**config.mk**
```make
export PLATFORM = ihp-sg13g2
export DESIGN_NAME = pc_gen
export DESIGN_NICKNAME = d
export VERILOG_FILES = /design/src/rtl/pc_gen.sv
export SDC_FILE = /design/constraint.sdc
export NUM_CORES = 1
export LEC_CHECK = 0
export ABC_AREA = 1
export BUFFER_PORTS_ARGS = -buffer_cell sg13g2_buf_2
export CAP_MARGIN = 20
export CORE_MARGIN = 22
export CORE_UTILIZATION = 48
export CTS_CLUSTER_SIZE = 7
export DETAILED_ROUTE_END_ITERATION = 6
export GPL_TIMING_DRIVEN = 1
export MAX_ROUTING_LAYER = Metal4
export PLACE_DENSITY = 0.87
export SLEW_MARGIN = 0
export SYNTH_ARGS = -nofsm -noshare
export SYNTH_HDL_FRONTEND = slang
export SYNTH_SLANG_ARGS = --single-unit
export TNS_END_PERCENT = 20
```
**constraint.sdc**
```tcl
create_clock -name clk -period 2.15 [get_ports clk]
set_clock_uncertainty 0.05 [all_clocks]
set_input_delay 0.215 -clock clk [delete_from_list [all_inputs] [get_ports clk]]
set_output_delay 0.215 -clock clk [all_outputs]
set_load 0.1 [all_outputs]
```
**src/rtl/pc_gen.sv**
```systemverilog
// Fetch program-counter generator: sequential advance, decode redirects, CP0
// exception/ERET redirects, and a one-entry buffer for redirects seen during a stall.
module pc_gen #(
    parameter logic [31:0] RESET_PC   = 32'h00003000,
    parameter logic [31:0] EXC_VECTOR = 32'h00004180
) (
    input  logic        clk,
    input  logic        reset,
    input  logic        stall,
    input  logic        redirect,
    input  logic [31:0] redirect_target,
    input  logic        exc_req,
    input  logic        eret,
    input  logic [31:0] epc,
    output logic [31:0] pc32,
    output logic [31:0] pc4,
    output logic        redirect_pending
);

    logic [31:0] pc_r;
    logic        pend_valid_r;
    logic [31:0] pend_target_r;

    logic [31:0] pc_next_s;
    logic        pend_valid_next_s;
    logic [31:0] pend_target_next_s;

    // Next-state selection; exceptions and ERET override stall, live redirect beats buffered one
    always_comb begin
        pc_next_s          = pc_r;
        pend_valid_next_s  = pend_valid_r;
        pend_target_next_s = pend_target_r;
        if (exc_req) begin
            pc_next_s         = EXC_VECTOR;
            pend_valid_next_s = 1'b0;
        end else if (eret) begin
            pc_next_s         = epc;
            pend_valid_next_s = 1'b0;
        end else if (stall) begin
            if (redirect) begin
                pend_target_next_s = redirect_target;
                pend_valid_next_s  = 1'b1;
            end else begin
                pend_target_next_s = pend_target_r;
                pend_valid_next_s  = pend_valid_r;
            end
        end else begin
            pend_valid_next_s = 1'b0;
            if (redirect) begin
                pc_next_s = redirect_target;
            end else if (pend_valid_r) begin
                pc_next_s = pend_target_r;
            end else begin
                pc_next_s = pc_r + 32'd4;
            end
        end
    end

    // State registers with synchronous reset; reset also discards any buffered target
    always_ff @(posedge clk) begin
        if (reset) begin
            pc_r          <= RESET_PC;
            pend_valid_r  <= 1'b0;
            pend_target_r <= 32'h00000000;
        end else begin
            pc_r          <= pc_next_s;
            pend_valid_r  <= pend_valid_next_s;
            pend_target_r <= pend_target_next_s;
        end
    end

    assign pc32             = pc_r;
    assign pc4              = pc_r + 32'd4;
    assign redirect_pending = pend_valid_r;

endmodule

```
# Yosys cells after proc, flatten, opt, wreduce, memory -nomap -nowiden
# Cells that the tools add are included.
# classes
mux	5
add_sub_neg	1
reduce_logical	3
n_eq_ne	2
bitwise_logic	3
# ops
cell	count
32-bit two-way mux	4
32-bit by 3-bit adder with 32-bit output (second input constant)	1
15-bit two-way mux	1
4-bit AND reduction	1
4-bit OR reduction	1
3-bit by 1-bit != test with 1-bit output (second input constant)	1
1-bit inverter	3
2-bit by 1-bit != test with 1-bit output (second input constant)	1
2-bit OR reduction	1
# totals
input_bits	70
wordCells	18
out_inout_bits	65
regBits	65

# Depth between registers and ports, before layout
# Gate-level depths: netlist of the first run.
# depth
word_depth	6
depth_mapped	14
mapped_depth_nobuf	14

# Worst setup path before layout of the first run
# OpenSTA, ideal clock, no wires.
# synth_path
path_kind	register -> register
startpoint	register pc_r[2], in the netlist pc32[2]
endpoint	register pc_r[29], in the netlist pc32[29]
slack_ps	-1082
n_path_buf	0
setup_ps	120
required_time_ps	1980
period_less_slack_ps	3232
arrival_time_ps	3062
stages_incl_launch_ff	14
path_cell_list	dfrbpq_1 -> nand3_1 -> nor3_2 -> nand4_1 -> nor3_2 -> nand4_1 -> nor3_2 -> nand4_1 -> nor3_2 -> xor2_1 -> nand2_1 -> nand2_1 -> nand2b_1 -> nand2_1
# synth_between
elab_chain_cells	5
# synth_rtl
item	line_no	text
from (decl)	20	logic [31:0] pc_r;
from (signal assigned)	66	pc_r <= pc_next_s;
32-bit by 3-bit adder with 32-bit output	--	
via pc4[29]	16	output logic [31:0] pc4,
32-bit two-way mux	51	end else if (pend_valid_r) begin
32-bit two-way mux	49	if (redirect) begin
32-bit two-way mux	39	end else if (stall) begin
32-bit two-way mux	36	end else if (eret) begin
# The timed path passes the listed nets, and every way through them passes these cells. The select of a mux whose other input is x is not followed.
# A chain may end at the register's enable or synchronous reset.

# Worst setup path after layout of the first run
# layout_path
startpoint	register pc_r[4], in the netlist pc32[4]
endpoint	output port pc4[27]
# layout_between
elab_chain_cells	1
# layout_rtl
item	line_no	text
32-bit by 3-bit adder with 32-bit output	73	assign pc4 = pc_r + 32'd4;
to (decl)	16	
# No other way between the ends.

==> flow_summary.json, run 1 <==
{
  "setup_viol": 21,
  "crit_fanout": 4,
  "grt_use_total": 0.147,
  "finalHoldViolations": 0,
  "n_antenna_cell": 0,
  "multi_input_area_sq_um": 3230,
  "synthCells": 510,
  "synth_seq_cells": 65,
  "dpl.hpwl_microns": 16600,
  "placementRows": 31,
  "ctsRootBufferMaster": "buf_4",
  "wl_per_cell_microns": 27.4,
  "gp_congestion": 0.638,
  "vias_per_cell": 5.91,
  "synth.avg_cell_area_sq_um": 13.8,
  "min_from": "redirect_target[8]",
  "grt_max_degree": 17,
  "first_global_vias": 4451,
  "ir_drop_mv": 7.19,
  "dpl_worst_slack_ps": -18.5,
  "r2r-start": "pc32[4]",
  "crit_chain": "nand3_1, nor3_2, nand4_1, nor3_2, nand4_1, nor3_2, nand4_1, buf_1, buf_2, inv_2, nand2_2, nor2_2, xor2_1, buf_16",
  "slew_headroom": 0.858,
  "pwr-share-clk": 0.292,
  "setup_ws_ps": -442,
  "drt_iter0_markers": 368,
  "grt_pass1_wl_microns": 31300,
  "outcome": "finished with violations",
  "drv_fanout": 1,
  "io_pins": 135,
  "rsz0062_at_grt": "yes",
  "swShare": 0.250,
  "antenna_found_initial": 0,
  "die_y_microns": 165,
  "pwr-share-seq": 0.526,
  "power.leakage_uw": 0.336,
  "cts_tree": "built",
  "syn_area_sq_um": 7040,
  "drive_gt1_frac": 0.242,
  "core_sq_um": 14200,
  "final_cell_count_no_fill": 781,
  "fin_crit_sh": 1.21,
  "p_per_area_nw_per_um2": 325,
  "crit_start": "pc32[4]",
  "nFillCells": 656,
  "well_tap_count": 0,
  "numCtsBuffers": 17,
  "cts.clk_slew.worst_paths_ps": 30,
  "worstPathRequired_ps": 1880,
  "violations": "fanout limit, setup timing",
  "fin_crit_ps": 2590,
  "layout.nets": 838,
  "remaining_drc_errors": 0,
  "firstDrtPassIters": 4,
  "num_vias": 4613,
  "yosys_warnings": 1,
  "worstSetupPathType": "reg -> out",
  "clk_latency_ps": 330,
  "yosysSeqAreaShare": 0.452,
  "yosys.cell_types.count": 27,
  "initial_core_util": 0.497,
  "p_int_uw": 2460,
  "fin_util": 0.712,
  "drt.antenna.violating_nets": 0,
  "min_path_type": "in -> reg",
  "area_growth_pct": 43.3,
  "dieWidth_microns": 165,
  "register_area_sq_um": 3190,
  "maxSlewViolCount": 0,
  "routed_wl_microns": 21400,
  "port_buffers": 134,
  "cts.sinks": 65,
  "critPathCaptureType": "primary output",
  "grt_overflow": 0,
  "htreeDepth": 4,
  "max_cap_violations": 0,
  "crit_arrival_ps": 2330,
  "holdWs_ps": 47.2,
  "critPathMaxStageDelay_ps": 220,
  "cts.path.max_buffers": 2,
  "cp_slowest_cell": "xor2_1",
  "switchingPower_uw": 820,
  "max_freq_mhz": 386,
  "dieArea_sq_um": 27300,
  "worstMarginPinSlew_ps": 356,
  "dp_cells": 721,
  "startpoint_type": "register",
  "p_comb_frac": 0.181
}
cell usage in the layout, fill, tap and decap left out, types with 2 or more instances in the layout:
cell type    n
nand2b_1    30
a22oi_1     20
inv_2        5
a21o_1       2
and2_2       2
nor2b_1      3
nand2_2      8
o21ai_1     69
tiehi       65
nand4_1      4
dfrbpq_1    60
nor2_1      13
xnor2_1     11
nor3_2       4
nand3_1     38
inv_1       88
buf_2      121
nor2b_2      3
a21oi_2      2
a221oi_1    15
buf_1       67
a21oi_1     54
xor2_1       4
buf_8       22
buf_16      12
nor2_2       3
nand2_1     44
dfrbpq_2     5
per-layer routing:
layer   track usage  vias to the layer above  wire length, microns
Metal2        0.279                     2110                 10900
Metal4      0.00749                        0                  1600
Metal5            -                        -                     0
Metal3        0.152                      268                  8880
Metal1            -                     2235                     -
through the flow:
stage                     setup TNS, ps  area [sq um]  power (uW)
after floorplan                  -14030          7520        2110
after global placement                0          9260        2290
after detailed placement          -18.5          9260        2300
after CTS                         -2350          9890        3260
after global routing              -9370         10100        3370
final                             -4520         10100        3280
flip-flops by register name, summed over array words and instances, names as in the netlist:
signal / count
pend_target_r: 32
pc32: 32
redirect_pending: 1
cell usage after synthesis:
| library cell | count | share of area |
|---|---|---|
| dfrbpq_1 | 65 | 0.45 |
| nand2b_1 | 30 | 0.039 |
| buf_1 | 31 | 0.032 |
| and3_1 | 1 | 0.0018 |
| nor3_2 | 4 | 0.0093 |
| a221oi_1 | 15 | 0.031 |
| nand3b_1 | 1 | 0.0018 |
| a21oi_1 | 55 | 0.071 |
| inv_1 | 77 | 0.060 |
| and2_1 | 3 | 0.0039 |
| nand2_1 | 48 | 0.049 |
| nand3_1 | 38 | 0.049 |
| xnor2_1 | 11 | 0.023 |
| a21o_1 | 2 | 0.0036 |
| nor3_1 | 1 | 0.0013 |
| nand4_1 | 4 | 0.0062 |
| nor2_1 | 16 | 0.016 |
| o21ai_1 | 69 | 0.089 |
| inv_2 | 1 | 0.0010 |
| nor2b_1 | 6 | 0.0077 |
| a22oi_1 | 20 | 0.031 |
| buf_4 | 1 | 0.0021 |
| a21oi_2 | 1 | 0.0021 |
| nand2_2 | 4 | 0.0062 |
| nand2b_2 | 1 | 0.0021 |
| tiehi | 1 | 0.0010 |
| xor2_1 | 4 | 0.0082 |
what timing repair did:
action | CTS | global route
setup endpoints to repair | 15 | 28
hold buffers | 0 | 1
setup buffers | 15 | 12
resized for setup | 12 | 18
pin swaps | 6 | 11
hold endpoints to repair | 0 | 1
gates cloned | 0 | 0
path summary, 6_finish.rpt:
kind                       endpoint  cells past startpoint  slack [ps]
setup / recovery            pc4[27]                     14        -440
hold / removal     pend_target_r[8]                      3          50
setup reg to reg           pc32[27]                     17        -210
hold reg to reg   pend_target_r[14]                      2         240
power groups by stage:
stage          Sequential (uW)  Combinational (uW)  Clock [uW]
4_1_cts                   1720                 573         965
3_5_place_dp              1740                 563           0
3_3_place_gp              1740                 553           0
5_1_grt                   1730                 626        1020
6_report                  1720                 595         959
2_1_floorplan             1840                 268           0
critical path: cells and delay by family, from the launching register on:
| family | cells | cell delay, ps |
|---|---|---|
| DFF | 1 | 180 |
| and+or+nand+nor | 9 | 1220 |
| buffers and inverters | 4 | 380 |
| xor gates and xnor gates | 1 | 220 |
area by class of cell:
class,count,share of cell area
multi-input cells,334,0.320
flip-flops and latches,65,0.317
repair buffers,207,0.227
tie cells,65,0.0468
inverters,78,0.0430
clock buffers,17,0.0389
clock inverters,15,0.00810
logic make-up (layout without fill, tap and decap cells):
kind of cell,Yosys count,after routing,share of synthesized area
other cells,1,65,0.00103
simple gates,157,157,0.194
buf+inv,110,317,0.0946
flops,65,65,0.452
xor+xnor,15,15,0.0309
compound gates,162,162,0.227
Power figures use the tool's default switching activity.
==> inputs of run 2 (changes only) <==
CORE_UTILIZATION = 49   (was 48)
CTS_BUF_LIST = sg13g2_buf_4 sg13g2_buf_8   (was unset)
PLACE_DENSITY = 0.88   (was 0.87)
SETUP_SLACK_MARGIN = 0.05   (was unset)
==> run 2 against run 1 <==
  * The run still ends with fanout limit, setup timing unresolved
  * Register-to-register slack lost 40 ps
  * Worst hold slack lost 7.8 ps
  * Combinational power grew 1%
  * Design area grew 0.67%
  * Sequential power is essentially flat
  * Routed wire length grew 3.5%
  * Clock-buffer cell count is the same
  * Maximum frequency shrank 0.30%
  * Global-route usage grew 0.73 points
  * Highest routed layer unchanged
==> flow_summary.json, run 2 (synthesized netlist as in run 1, its figures left out) <==
{
  "grt_pass1_wl_microns": 32500,
  "swShare": 0.254,
  "metal2_usage": 0.289,
  "crit_fanout": 3,
  "slew_headroom": 0.835,
  "area_growth_pct": 44.2,
  "io_pins": 135,
  "holdWs_ps": 39.5,
  "fin_area_sq_um": 10200,
  "pwr-share-clk": 0.295,
  "drive_gt1_frac": 0.243,
  "worstMarginPinSlew_ps": 414,
  "dieWidth_microns": 164,
  "cts.path.max_buffers": 2,
  "setup_viol": 23,
  "firstDrtPassIters": 4,
  "first_global_vias": 4635,
  "htreeDepth": 4,
  "drv_fanout": 1,
  "die_y_microns": 164,
  "register_area_sq_um": 3190,
  "switchingPower_uw": 841,
  "layout.nets": 840,
  "startpoint_type": "register",
  "num_vias": 4718,
  "min_path_type": "in -> reg",
  "cts.sinks": 65,
  "tns_ps": -4940,
  "dpl.hpwl_microns": 16300,
  "violations": "fanout limit, setup timing",
  "power.leakage_uw": 0.333,
  "rsz0062_at_grt": "yes",
  "cts.clk_slew.worst_paths_ps": 40,
  "worstPathRequired_ps": 1880,
  "core_sq_um": 14000,
  "placementRows": 31,
  "dieArea_sq_um": 26900,
  "remaining_drc_errors": 0,
  "wl_per_cell_microns": 28.3,
  "routed_wl_microns": 22200,
  "gp_congestion": 0.676,
  "nFillCells": 585,
  "fin_crit_sh": 1.21,
  "crit_arrival_ps": 2330,
  "p_total_uw": 3300,
  "grt_overflow": 0,
  "outcome": "finished with violations",
  "clk_latency_ps": 340,
  "grt_use_total": 0.154,
  "top_usage_layer": "Metal2",
  "n_antenna_cell": 0,
  "multi_input_area_sq_um": 3230,
  "r2r_setup_slack_ps": -250,
  "metal3_usage": 0.160,
  "p_comb_frac": 0.182,
  "p_int_uw": 2460,
  "max_cap_violations": 0,
  "drt_iter0_markers": 323,
  "port_buffers": 134,
  "grt_max_degree": 17,
  "fin_crit_ps": 2600,
  "p_per_area_nw_per_um2": 325,
  "critPathCaptureType": "primary output",
  "layout.cells.most_common_list": "119 x buf_2, 89 x inv_1, 69 x o21ai_1, 68 x buf_1, 65 x tiehi",
  "antenna_found_initial": 0,
  "well_tap_count": 0,
  "numCtsBuffers": 17,
  "initial_core_util": 0.503,
  "maxSlewViolCount": 0,
  "metal4_usage": 0.0108,
  "place_area_sq_um": 9310,
  "max_freq_mhz": 385,
  "ctsRootBufferMaster": "buf_4",
  "setup_ws_ps": -450,
  "drt.antenna.violating_nets": 0,
  "ir_drop_mv": 11.8,
  "finalHoldViolations": 0,
  "pwr-share-seq": 0.522,
  "cts_tree": "built",
  "worstSetupPathType": "reg -> out",
  "vias_per_cell": 6.03,
  "final_common_cell": "buf_2"
}
-- run 2: routing by layer --
layer | part of all wire | up-vias | wire length, microns
Metal5 | 0 | - | 0
Metal4 | 0.090 | 0 | 1990
Metal3 | 0.41 | 309 | 9120
Metal2 | 0.50 | 2179 | 11000
Metal1 | - | 2230 | -
-- run 2: power groups by stage --
stage,sequential [uW],clock (uW),combinational (uW)
after detailed placement,1740,0,562
after CTS,1720,972,580
after global routing,1730,1030,633
after floorplan,1840,0,268
final,1730,975,603
after global placement,1740,0,554
-- run 2: per-stage QoR --
stage          setup slack, ps  utilization  std cells
2_1_floorplan             -876            -        574
3_3_place_gp               113        0.664        727
3_5_place_dp             -83.0        0.664        727
4_1_cts                   -315        0.720        787
5_1_grt                   -626        0.725        783
6_report                  -450        0.725        783
-- run 2: path summary, 6_finish.rpt --
path	from	to	cells after the start
max reg2reg	pc32[2]	pc32[29]	17
min reg2reg	pend_target_r[20]	pend_target_r[20]	2
min	redirect_target[24]	pend_target_r[24]	3
max	pc32[2]	pc4[29]	12
-- run 2: worst max-delay path: stages (launching register included) --
cell	delay, ps
dfrbpq_2	190
nand3_1	130
nor3_2	120
nand4_1	180
nor3_2	170
nand4_1	220
nor3_2	150
nand4_1	110
buf_2	110
nor3_2	120
buf_2	120
xor2_1	230
buf_16	160
-- run 2: area by class of cell --
cell class	instances	area share
tie cells	65	0.0465
flip-flops and latches	65	0.315
inverters	78	0.0429
clock inverters	15	0.00804
repair buffers	209	0.231
multi-input cells	334	0.318
clock buffers	17	0.0386
-- run 2: what timing repair did --
action,CTS,global route
endpoints found under the hold margin,2,0
hold buffers,1,0
setup endpoints to repair,20,35
gates resized for setup,18,16
pin swaps,3,14
setup buffers,27,12
==> inputs of run 3 (changes only) <==
MAX_ROUTING_LAYER = unset   (was Metal4)
SETUP_SLACK_MARGIN = 0.5   (was 0.05)
SKIP_CTS_REPAIR_TIMING = 1   (was unset)
==> run 3 against run 2 <==
  * The flow still finishes with violations (fanout limit, setup timing)
  * First-iteration DRC count rose by 6.2%
  * Via count rose by 0.89%
  * Worst hold slack barely moved
==> flow_summary.json, run 3 (synthesized netlist as in run 1, its figures left out) <==
{
  "well_tap_count": 0,
  "critPathMaxStageDelay_ps": 210,
  "crit_fanout": 4,
  "initial_core_util": 0.503,
  "p_comb_frac": 0.185,
  "pwr-share-seq": 0.520,
  "maxSlewViolCount": 0,
  "remaining_drc_errors": 0,
  "area_growth_pct": 46.0,
  "r2r_cells": 16,
  "grt_pass1_wl_microns": 29800,
  "max_cap_violations": 0,
  "drt.antenna.violating_nets": 0,
  "outcome": "finished with violations",
  "io_pins": 135,
  "dpl.hpwl_microns": 16300,
  "antenna_found_initial": 0,
  "grt_max_degree": 17,
  "worstMarginPinSlew_ps": 411,
  "cp.depth": 13,
  "crit_top_cell": "nor3_2",
  "layout.cells.most_common_list": "114 x buf_2, 86 x inv_1, 72 x buf_1, 69 x o21ai_1, 65 x tiehi",
  "firstDrtPassIters": 4,
  "swShare": 0.255,
  "final_common_cell": "buf_2",
  "routed_wl_microns": 22500,
  "wl_per_cell_microns": 28.5,
  "cts.clk_slew.worst_paths_ps": 40,
  "critPathCaptureType": "primary output",
  "worstSetupPathType": "reg -> out",
  "dieArea_sq_um": 26900,
  "slew_headroom": 0.836,
  "gp_congestion": 0.544,
  "numCtsBuffers": 17,
  "crit_path_end": "pc4[30]",
  "first_global_vias": 4366,
  "switchingPower_uw": 846,
  "fin_crit_ps": 2750,
  "drive_gt1_frac": 0.249,
  "fin_area_sq_um": 10300,
  "grt_use_total": 0.102,
  "ir_drop_mv": 8.24,
  "regToRegEndpoint": "pc32[29]",
  "p_per_area_nw_per_um2": 323,
  "htreeDepth": 4,
  "placementRows": 31,
  "die_y_microns": 164,
  "core_sq_um": 14000,
  "cts.sinks": 65,
  "finalHoldViolations": 0,
  "dpl_worst_slack_ps": -83.0,
  "p_int_uw": 2470,
  "cts_tree": "built",
  "wl_metal4_microns": 2340,
  "cp_num_buf_inv": 3,
  "setup_viol": 28,
  "startpoint_type": "register",
  "fin_crit_sh": 1.28,
  "clk_latency_ps": 340,
  "dieWidth_microns": 164,
  "crit_arrival_ps": 2490,
  "rsz0062_at_grt": "yes",
  "dr_wl_metal3_microns": 9110,
  "wl_metal2_microns": 11000,
  "setup_ws_ps": -602,
  "crit_start": "pc32[3]",
  "port_buffers": 134,
  "top_layer": "Metal5",
  "n_antenna_cell": 0,
  "cts.path.max_buffers": 2,
  "worstPathRequired_ps": 1880,
  "place_area_sq_um": 9310,
  "crit_family": "simple AND/OR/NAND/NOR gates",
  "grt_overflow": 0,
  "r2r_setup_slack_ps": -280,
  "drt_iter0_markers": 343,
  "crit_chain": "nand3_1, nor3_2, nand4_1, nor3_2, nand4_1, nor3_2, nand4_1, buf_2, nor3_2, nand3_1, buf_1, and2_2, buf_16",
  "pwr-share-clk": 0.294,
  "drv_fanout": 1,
  "violations": "fanout limit, setup timing",
  "layout.nets": 845,
  "min_path_type": "in -> reg",
  "r2r-start": "pc32[3]",
  "vias_per_cell": 6.04,
  "ctsRootBufferMaster": "buf_4",
  "power.leakage_uw": 0.329,
  "max_freq_mhz": 363,
  "num_vias": 4760,
  "cp_slowest_cell": "nand4_1"
}
==> run 3: cell types whose count changed in the layout (fill, tap and decap cells not counted), sizes merged <==
cell	before	now
buf	225	230
==> run 3: final cells by class <==
cell class / instances / area (sq um)
fill: 573 / 3730
multi-input combinational: 334 / 3240
sequential: 65 / 3190
timing repair buffer: 214 / 2460
tie: 65 / 472
inverter: 78 / 437
clock buffer: 17 / 392
clock inverter: 15 / 81.6
==> run 3: worst min-delay path by stage <==
stage                              from           endpoint  slack (ps)  depth (start not counted)
floorplan              pend_target_r[0]   pend_target_r[0]         220                          2
global placement      pend_target_r[19]  pend_target_r[19]         230                          2
detailed placement    pend_target_r[24]  pend_target_r[24]         230                          2
CTS                               reset            pc32[8]          -5                          2
global route        redirect_target[24]  pend_target_r[24]          20                          3
finish              redirect_target[24]  pend_target_r[24]          40                          3
==> run 3: power by group through the flow <==
| stage | sequential (uW) | combinational, uW | clock, uW |
|---|---|---|---|
| after global routing | 1730 | 646 | 1030 |
| after floorplan | 1840 | 268 | 0 |
| after global placement | 1740 | 554 | 0 |
| final | 1730 | 615 | 976 |
| after detailed placement | 1740 | 562 | 0 |
| after CTS | 1720 | 566 | 972 |
==> run 3: tightest hold or removal path: stages <==
cell	delay [ps]
buf_2	60
o21ai_1	80
a21oi_1	30
==> run 3: stage by stage <==
step / power, uW / setup TNS, ps / hold slack, ps / util / cells
detailed placement: 2300 / -97.5 / 231 / 0.664 / 727
floorplan: 2110 / -14030 / 216 / - / 574
finish: 3320 / -7210 / 39.1 / 0.734 / 788
global placement: 2290 / 0 / 225 / 0.664 / 727
CTS: 3260 / -3930 / -4.70 / 0.698 / 759
global route: 3400 / -11050 / 17.4 / 0.734 / 788
==> run 3: layer usage <==
layer / vias up / track usage
Metal1: 2246 / -
Metal4: 8 / 0.00808
Metal3: 335 / 0.155
Metal2: 2171 / 0.257
Metal5: - / 0
